<file path="src/rtl/dma_pkg.sv">
// Shared DMA definitions: channel count, arbiter state encoding, register map.
package dma_pkg;

  localparam int unsigned DMA_NCH      = 4;
  localparam int unsigned DMA_CH_W     = $clog2(DMA_NCH);
  localparam int unsigned DMA_HOLD_TMO = 255;

  // Register file addresses (shared with the DMA register block)
  localparam int unsigned DMA_ADDR_W   = 4;
  localparam logic [DMA_ADDR_W-1:0] DMA_REG_CMD    = 4'h8;
  localparam logic [DMA_ADDR_W-1:0] DMA_REG_REQ    = 4'h9;
  localparam logic [DMA_ADDR_W-1:0] DMA_REG_SMASK  = 4'hA;
  localparam logic [DMA_ADDR_W-1:0] DMA_REG_MODE   = 4'hB;
  localparam logic [DMA_ADDR_W-1:0] DMA_REG_CLRFF  = 4'hC;
  localparam logic [DMA_ADDR_W-1:0] DMA_REG_MASK   = 4'hF;

  typedef enum logic [2:0] {
    ST_IDLE    = 3'd0,
    ST_REQ     = 3'd1,
    ST_GRANT   = 3'd2,
    ST_XFER    = 3'd3,
    ST_RELEASE = 3'd4
  } dma_state_e;

endpackage

</file>
<file path="src/rtl/dma_rr_pick.sv">
// Combinational priority encoder: fixed (ch0 first) or rotating from ptr.
module dma_rr_pick #(
  parameter int unsigned NCH  = 4,
  parameter int unsigned CH_W = 2
) (
  input  logic [NCH-1:0]  elig,
  input  logic [CH_W-1:0] ptr,
  input  logic            rotate_en,
  output logic [CH_W-1:0] winner,
  output logic            valid
);

  logic [CH_W-1:0] base;
  logic [CH_W-1:0] idx;

  // Scan upward from the base channel, wrapping, and take the first eligible one
  always_comb begin
    winner = '0;
    valid  = 1'b0;
    idx    = '0;
    base   = rotate_en ? ptr : '0;
    for (int unsigned i = 0; i < NCH; i++) begin
      idx = CH_W'((32'(base) + i) % NCH);
      if (!valid && elig[idx]) begin
        winner = idx;
        valid  = 1'b1;
      end
    end
  end

endmodule

</file>
<file path="src/rtl/dma_channel_arbiter.sv">
// DMA front-end scheduler: DREQ arbitration, HRQ/HLDA handshake, transfer sequencing.
module dma_channel_arbiter
  import dma_pkg::*;
#(
  parameter  int unsigned NCH      = DMA_NCH,
  parameter  int unsigned HOLD_TMO = DMA_HOLD_TMO,
  localparam int unsigned CH_W     = $clog2(NCH)
) (
  input  logic            clk,
  input  logic            reset,
  input  logic [NCH-1:0]  dreq,
  input  logic [NCH-1:0]  mask,
  input  logic [NCH-1:0]  block_mode,
  input  logic            rotate_en,
  input  logic            hlda,
  input  logic            xfer_done,
  input  logic            tc,
  output logic            hrq,
  output logic [NCH-1:0]  dack,
  output logic [CH_W-1:0] chan_sel,
  output logic            xfer_start,
  output logic            busy,
  output logic            hold_timeout
);

  localparam int unsigned TMO_W = $clog2(HOLD_TMO + 1);

  dma_state_e       state_q, state_d;
  logic [CH_W-1:0]  chan_d;
  logic [CH_W-1:0]  ptr_q, ptr_d;
  logic [TMO_W-1:0] tmo_cnt_q, tmo_cnt_d;
  logic             tmo_flag_d;
  logic             hrq_d, xfer_start_d, busy_d;
  logic [NCH-1:0]   dack_d;
  logic [NCH-1:0]   elig;
  logic [CH_W-1:0]  pick;
  logic             pick_valid;

  assign elig = dreq & ~mask;

  dma_rr_pick #(
    .NCH  (NCH),
    .CH_W (CH_W)
  ) u_pick (
    .elig      (elig),
    .ptr       (ptr_q),
    .rotate_en (rotate_en),
    .winner    (pick),
    .valid     (pick_valid)
  );

  // Next state, latched channel, pointer, timeout counter and registered-output values
  always_comb begin
    state_d      = state_q;
    chan_d       = chan_sel;
    ptr_d        = ptr_q;
    tmo_cnt_d    = tmo_cnt_q;
    tmo_flag_d   = hold_timeout;
    hrq_d        = 1'b0;
    dack_d       = '0;
    xfer_start_d = 1'b0;
    busy_d       = 1'b0;

    case (state_q)
      ST_IDLE: begin
        if (|elig) begin
          state_d   = ST_REQ;
          tmo_cnt_d = '0;
        end
      end
      ST_REQ: begin
        if (!(|elig)) begin
          state_d = ST_RELEASE;
        end else if (hlda && pick_valid) begin
          chan_d  = pick;
          state_d = ST_GRANT;
        end else if (tmo_cnt_q == TMO_W'(HOLD_TMO - 1)) begin
          tmo_flag_d = 1'b1;
          state_d    = ST_RELEASE;
        end else begin
          tmo_cnt_d = tmo_cnt_q + 1'b1;
        end
      end
      ST_GRANT: begin
        state_d = hlda ? ST_XFER : ST_RELEASE;
      end
      ST_XFER: begin
        if (!hlda) begin
          // Bus revoked: abandon without advancing the pointer
          state_d = ST_RELEASE;
        end else if (xfer_done) begin
          ptr_d = CH_W'((32'(chan_sel) + 1) % NCH);
          if (block_mode[chan_sel] && !tc && elig[chan_sel]) begin
            state_d = ST_GRANT;
          end else begin
            state_d = ST_RELEASE;
          end
        end
      end
      ST_RELEASE: begin
        if (!hlda) begin
          state_d = ST_IDLE;
        end
      end
      default: begin
        state_d = ST_IDLE;
      end
    endcase

    if (!rotate_en) begin
      ptr_d = '0;
    end

    hrq_d        = (state_d == ST_REQ) || (state_d == ST_GRANT) || (state_d == ST_XFER);
    xfer_start_d = (state_d == ST_GRANT);
    busy_d       = (state_d != ST_IDLE);
    if ((state_d == ST_GRANT) || (state_d == ST_XFER)) begin
      dack_d = NCH'(1) << chan_d;
    end
  end

  // State and registered outputs, cleared asynchronously by reset
  always_ff @(posedge clk or negedge reset) begin
    if (!reset) begin
      state_q      <= ST_IDLE;
      chan_sel     <= '0;
      ptr_q        <= '0;
      tmo_cnt_q    <= '0;
      hold_timeout <= 1'b0;
      hrq          <= 1'b0;
      dack         <= '0;
      xfer_start   <= 1'b0;
      busy         <= 1'b0;
    end else begin
      state_q      <= state_d;
      chan_sel     <= chan_d;
      ptr_q        <= ptr_d;
      tmo_cnt_q    <= tmo_cnt_d;
      hold_timeout <= tmo_flag_d;
      hrq          <= hrq_d;
      dack         <= dack_d;
      xfer_start   <= xfer_start_d;
      busy         <= busy_d;
    end
  end

endmodule

</file>
<file path="config.mk">
export PLATFORM = asap7
export DESIGN_NAME = dma_channel_arbiter
export DESIGN_NICKNAME = d
export VERILOG_FILES = /design/src/rtl/dma_pkg.sv /design/src/rtl/dma_rr_pick.sv /design/src/rtl/dma_channel_arbiter.sv
export SDC_FILE = /design/constraint.sdc
export NUM_CORES = 1
export LEC_CHECK = 0
export ABC_AREA = 1
export ABC_CLOCK_PERIOD_IN_PS = 422
export BUFFER_PORTS_ARGS = -buffer_cell BUFx2_ASAP7_75t_R
export CAP_MARGIN = 5
export CELL_PAD_IN_SITES_DETAIL_PLACEMENT = 0
export CELL_PAD_IN_SITES_GLOBAL_PLACEMENT = 1
export CORE_UTILIZATION = 51
export CORNER = BC
export CTS_BUF_LIST = BUFx8_ASAP7_75t_R
export DETAILED_ROUTE_END_ITERATION = 16
export GPL_ROUTABILITY_DRIVEN = 0
export PLACE_DENSITY_LB_ADDON = 0.1
export SYNTH_ARGS = -nofsm -noshare
export SYNTH_HDL_FRONTEND = slang
export SYNTH_SLANG_ARGS = --single-unit
export TNS_END_PERCENT = 100
</file>
<file path="constraint.sdc">
# times in ps, capacitances in fF
create_clock -name clk -period 422 [get_ports clk]
set_input_delay 0 -clock clk [delete_from_list [all_inputs] [get_ports clk]]
set_output_delay 0 -clock clk [all_outputs]
set_load 2 [all_outputs]
</file>
==> impl_metrics.tcl, run 1 <==
set metrics [dict create \
    status "finished, final reports clean" \
    overflow 0 \
    synth_compound_area_share_pct 15.63 \
    synth_comb_area_leader "simple AND/OR/NAND/NOR gates" \
    synth_cells 263 \
    arrival_ps 274 \
    crit_type "flop to flop" \
    drt-m2-wl_um 227 \
    finalSetupTns_ps 0 \
    ys_ff_latch 23 \
    tritoncts "done" \
    cp-end-kind "flop" \
    vdd_ir_drop_max_mv 3.574 \
    cp-start-kind "flop" \
    fmax_mhz 3949 \
    pin_count 28 \
    antenna_left 0 \
    grtUsageTotal_pct 6.682 \
    min_path_type "primary input to flop" \
    cts_resized 0 \
    via_count 2097 \
    wl_per_cell_um 1.329 \
    synth.top_cells.by_count "NAND2x1, INVx1, NOR2x1" \
    hpwl_um 408.5 \
    synth_top_area_share_pct 27.89 \
    cts-root-buf "BUFx8" \
    rsz0062_at_grt "false" \
    syn_area_um2 31.26 \
    synth_seq_area_share_pct 27.89 \
    clk_path_buf_depth 2 \
    yosysWarnings 1 \
    drive_above_1_share_pct 24.13 \
    antenna_cells 0 \
    fin_nets 334 \
    synthAdderAreaFrac_pct 0 \
    multi_input_area_um2 19.19 \
    tightestPinTransition_ps 116.9 \
    max_slew_margin_pct 63.47 \
    grt_pass1_wl_um 853 \
    p_total_uw 399.1 \
    grt_pass1_vias 1937 \
    worstSkewPairLatency_ps 35 \
    cts-htree-levels 1 \
    synth_flop_cell "DFFASRHQNx1" \
    leakagePower_nw 19.39 \
    period_needed_ps 253.2 \
    synth_area_leader_cell "DFFASRHQNx1" \
    clock_sinks 23 \
    cts_setup_buffers 0 \
    wl_m3_um 219 \
    ys_types 27 \
    grt_max_degree 24 \
    hold_buffers 6 \
    fillers 355 \
    avgViaCountPerCell 5.652 \
    power.density_nw_per_um2 11120 \
    die_w_um 9.828 \
    die_area_um2 96.59 \
    fin_area_um2 35.90 \
    max_cap_viol_count 0 \
    wl_m4_um 34 \
    register_area_um2 8.719 \
    drc 0 \
    ys_top_cells_by_area "DFFASRHQNx1, NAND2x1, NOR2x1" \
    syn_avg_cell_area_um2 0.1189 \
    drt-initial-drc-count 36 \
    synthXorXnorAreaFrac_pct 3.591 \
    cp.required_ps 443 \
    drv_slew 0 \
    io_buffer_count 27 \
    first_pass_iters 4 \
    area_delta_synth_final_pct 14.83 \
    critPathMaxFanout 16 \
    hold_viol_final 0 \
    finalCritPeriodShare_pct 60.01 \
    fp.dieH_um 9.828 \
    cts_buffers 3 \
    synthArstFlopShare_pct 100.0 \
    clk_pin_slew_ps 13 \
    setup_viol 0 \
    synth_most_common_cell "NAND2x1" \
    start_util_pct 53.18 \
    core_area_um2 58.79 \
    utilization_pct 61.06 \
    place_area_um2 34.88 \
    drt_wl_total_um 493 \
    rows 28 \
    clock_skew_ps 1.611 \
    synth-simple-area-share_pct 42.16 \
]
==> layout make-up <==
type	count	area share, %
multi-input combinational	181	53.45
clock inverter	1	0.1625
sequential	23	24.29
tie	23	2.803
tap	56	4.549
inverter	51	6.580
timing repair buffer	33	6.702
clock buffer	3	1.462
==> layout by cell type (no fill, tap or decap), types with 10 or more instances in the layout <==
cell type	count
NAND2x2	15
AND3x1	12
OAI21x1	10
DFFASRHQNx1	23
NOR2x1	31
NAND2x1	53
AOI21x1	14
AO21x1	15
BUFx2	33
INVx1	47
TIEHIx1	23
==> path summary, 6_finish.rpt <==
kind | start | endpoint | slack, ps | depth (start not counted)
worst min register to register | hold_timeout$_DFFE_PN0P_ | hold_timeout$_DFFE_PN0P_ | 47 | 2
worst min-delay path | hlda | ptr_q[1]$_DFFE_PN0P_ | 9 | 3
worst max register to register | state_q[0]$_DFF_PN0_ | busy$_DFF_PN0_ | 169 | 6
worst max-delay path | state_q[0]$_DFF_PN0_ | busy$_DFF_PN0_ | 169 | 6
min in group asynchronous | reset | tmo_cnt_q[4]$_DFFE_PN0P_ | 10 | 4
max in group asynchronous | reset | chan_sel[1]$_DFF_PN0_ | 398 | 4
==> worst max-delay path, stage by stage (launching register included) <==
cell and delay [ps]:
DFFASRHQNx1 52, INVx1 17, AND3x1 37, AND3x1 26
AO21x1 57, NOR2x1 27, NAND2x1 15
==> routing by layer <==
metal / GRT usage, % / vias to the layer above / part of all wire (%)
M4: 2.039 / 9 / 6.9
M6: 0 / 0 / 0
M7: 0 / - / 0
M1: - / 880 / -
M5: 1.561 / 0 / 2.4
M2: 16.93 / 1138 / 46
M3: 12.17 / 70 / 44
==> cell families after synthesis <==
group                  count (synthesis)
AO/OA/AOI/OAI                         45
XOR/XNOR                               7
buffers and inverters                 58
AND/OR/NAND/NOR                      129
flip-flops                            23
other                                  1
==> power breakdown <==
group	total (mW)	switching, mW	leakage (nW)	internal [mW]
combinational	0.225	0.142	16.5	0.0827
sequential	0.114	0.0242	2.42	0.0894
clock	0.0604	0.0273	0.489	0.0331
==> metrics by stage <==
step                      setup slack (ps)  instances  hold slack, ps
after floorplan                      216.3        285          -16.90
after global placement               174.3        361           12.43
after detailed placement             172.5        361           13.08
after CTS                            172.2        371           8.554
after global routing                 160.7        371           9.923
final                                168.8        371           9.215
==> sequential cells by signal, summed over array words and instances (netlist names) <==
signal / count
tmo_cnt_q: 8
dack: 4
state_q: 3
chan_sel: 2
ptr_q: 2
busy: 1
hold_timeout: 1
hrq: 1
xfer_start: 1
No activity file was read; power rests on OpenSTA's default activity.
==> run 2: changes to the inputs <==
Settings changed: ABC_CLOCK_PERIOD_IN_PS 422 to 260, CORE_UTILIZATION 51 to 47.
Clock period 422 ps to 260 ps, I/O delays scaled along.
==> run 2 against run 1 <==
Net effect:
- worst hold slack got worse by 0.93 ps
- critical path depth rose by 6
- total power rose by 68%
- flip-flop and latch count did not move
- final area rose by 1.8%
- critical path type unchanged
- core utilization fell by 3.5 points
- largest cell class unchanged
- sequential power rose by 51%
- die area rose by 6.8%
- final cell count rose by 2.2%
==> impl_metrics.tcl, run 2 (synthesis gave the netlist of run 1 again) <==
set metrics [dict create \
    status "finished, final reports clean" \
    hpwl_um 410.3 \
    layout_common_cells "NAND2x1, INVx1, BUFx2" \
    cp.required_ps 281 \
    pin_count 28 \
    power.density_nw_per_um2 18320 \
    top_regs "tmo_cnt_q (8), dack (4), state_q (3)" \
    clock_sinks 23 \
    min_path_type "primary input to asynchronous set/reset pin" \
    crit_chain "INVx1 > NAND2x1 > BUFx3 > NAND2x1 > NAND2x1 > NAND2x1 > NAND2x2 > NOR2x2 > NOR2x1 > OAI21x1 > NAND2x2 > NOR2x1" \
    cts_buffers 3 \
    crit_type "flop to flop" \
    finalCritPeriodShare_pct 90.28 \
    area_delta_synth_final_pct 16.88 \
    vdd_ir_drop_max_mv 4.811 \
    max_slew_margin_pct 76.90 \
    fillers 395 \
    tightestPinTransition_ps 73.92 \
    rsz0062_at_grt "false" \
    io_buffer_count 27 \
    die_area_um2 103.1 \
    crit_family "simple AND/OR/NAND/NOR gates" \
    avgViaCountPerCell 5.446 \
    drv_slew 0 \
    critPathMostFrequentCell "NAND2x1" \
    tritoncts "done" \
    die_w_um 10.16 \
    worstSkewPairLatency_ps 34 \
    drive_above_1_share_pct 25.55 \
    fin_nets 340 \
    overflow 0 \
    wl_per_cell_um 1.280 \
    grtUsageTotal_pct 6.275 \
    antenna_left 0 \
    cts-root-buf "BUFx8" \
    fin_area_um2 36.54 \
    core_area_um2 63.42 \
    arrival_ps 256 \
    max_stage_delay_ps 49 \
    place_area_um2 35.52 \
    cp-start-kind "flop" \
    critPathMaxFanout 9 \
    drt-initial-drc-count 30 \
    cts_setup_buffers 0 \
    finalSetupTns_ps 0 \
    setup_viol 0 \
    max_cap_viol_count 0 \
    crit_buf_inv 2 \
    first_pass_iters 2 \
    largest-register "tmo_cnt_q" \
    fp.dieH_um 10.16 \
    leakagePower_nw 20.07 \
    antenna_cells 0 \
    crit_slowest_cell "DFFASRHQNx1" \
    hold_viol_final 0 \
    grt_pass1_wl_um 827 \
    period_needed_ps 234.7 \
    grt_pass1_vias 1913 \
    rows 29 \
    clock_skew_ps 1.676 \
    grt_max_degree 24 \
    largest_reg_flops 8 \
    drt_wl_total_um 485 \
    via_count 2064 \
    fmax_mhz 4260 \
    start_util_pct 49.29 \
    final_common_cell "NAND2x1" \
    clk_path_buf_depth 2 \
    cp-end-kind "flop" \
    cts-htree-levels 1 \
    utilization_pct 57.61 \
    clk_pin_slew_ps 13 \
    drc 0 \
]
==> run 2: worst paths after layout <==
check / from / endpoint / slack, ps / cells after the start
max in group asynchronous: reset / state_q[0]$_DFF_PN0_ / 234 / 4
hold reg to reg: hold_timeout$_DFFE_PN0P_ / hold_timeout$_DFFE_PN0P_ / 47 / 2
hold / removal: reset / tmo_cnt_q[7]$_DFFE_PN0P_ / 8 / 4
min in group clk: hlda / ptr_q[1]$_DFFE_PN0P_ / 8 / 3
setup reg to reg: ptr_q[0]$_DFFE_PN0P_ / dack[1]$_DFF_PN0_ / 25 / 12
setup / recovery: ptr_q[0]$_DFFE_PN0P_ / dack[1]$_DFF_PN0_ / 25 / 12
==> run 2: metrics by stage <==
stage / hold WS (ps) / power [mW] / setup slack [ps] / instances
floorplan: -16.90 / 0.5272 / 54.30 / 285
finish: 8.286 / 0.6694 / 25.27 / 379
CTS: 8.861 / 0.6741 / 24.30 / 379
detailed placement: 12.93 / 0.5752 / 26.72 / 369
global placement: 12.67 / 0.5754 / 30.50 / 369
global route: 9.873 / 0.6976 / 16.32 / 379
==> run 2: tightest hold or removal path: stages <==
cell,delay (ps)
BUFx2,10
BUFx2,11
BUFx2,11
BUFx2,35
==> run 2: report_power, final <==
group          internal (mW)  switching (mW)  total (mW)  leakage [nW]
combinational          0.154           0.247       0.401          17.2
sequential             0.145          0.0272       0.172          2.42
clock                 0.0537          0.0425      0.0962         0.489
total                  0.352           0.317       0.669          20.1
==> run 2: area by class of cell <==
cell class / instances / area (µm²) / share of cell area [%]
clock inverters: 1 / 0.05832 / 0.1596
multi-input cells: 181 / 19.19 / 52.51
inverters: 51 / 2.362 / 6.464
repair buffers: 39 / 2.989 / 8.180
well taps: 58 / 1.691 / 4.629
tie cells: 23 / 1.006 / 2.753
flip-flops and latches: 23 / 8.719 / 23.86
clock buffers: 3 / 0.5249 / 1.437
==> run 2: what timing repair did <==
action                                  CTS  global route
hold buffers                              6             0
endpoints found under the setup margin    0             0
hold endpoints to repair                 26             0
gates resized for setup                   0             0
==> run 2: layer usage <==
metal | vias to the layer above | global-route usage [%] | wire length [µm]
M1 | 892 | - | -
M2 | 1093 | 15.89 | 219
M3 | 68 | 11.30 | 214
M4 | 11 | 2.216 | 37
M5 | 0 | 1.343 | 13
M6 | 0 | 0 | 0
M7 | - | 0 | 0
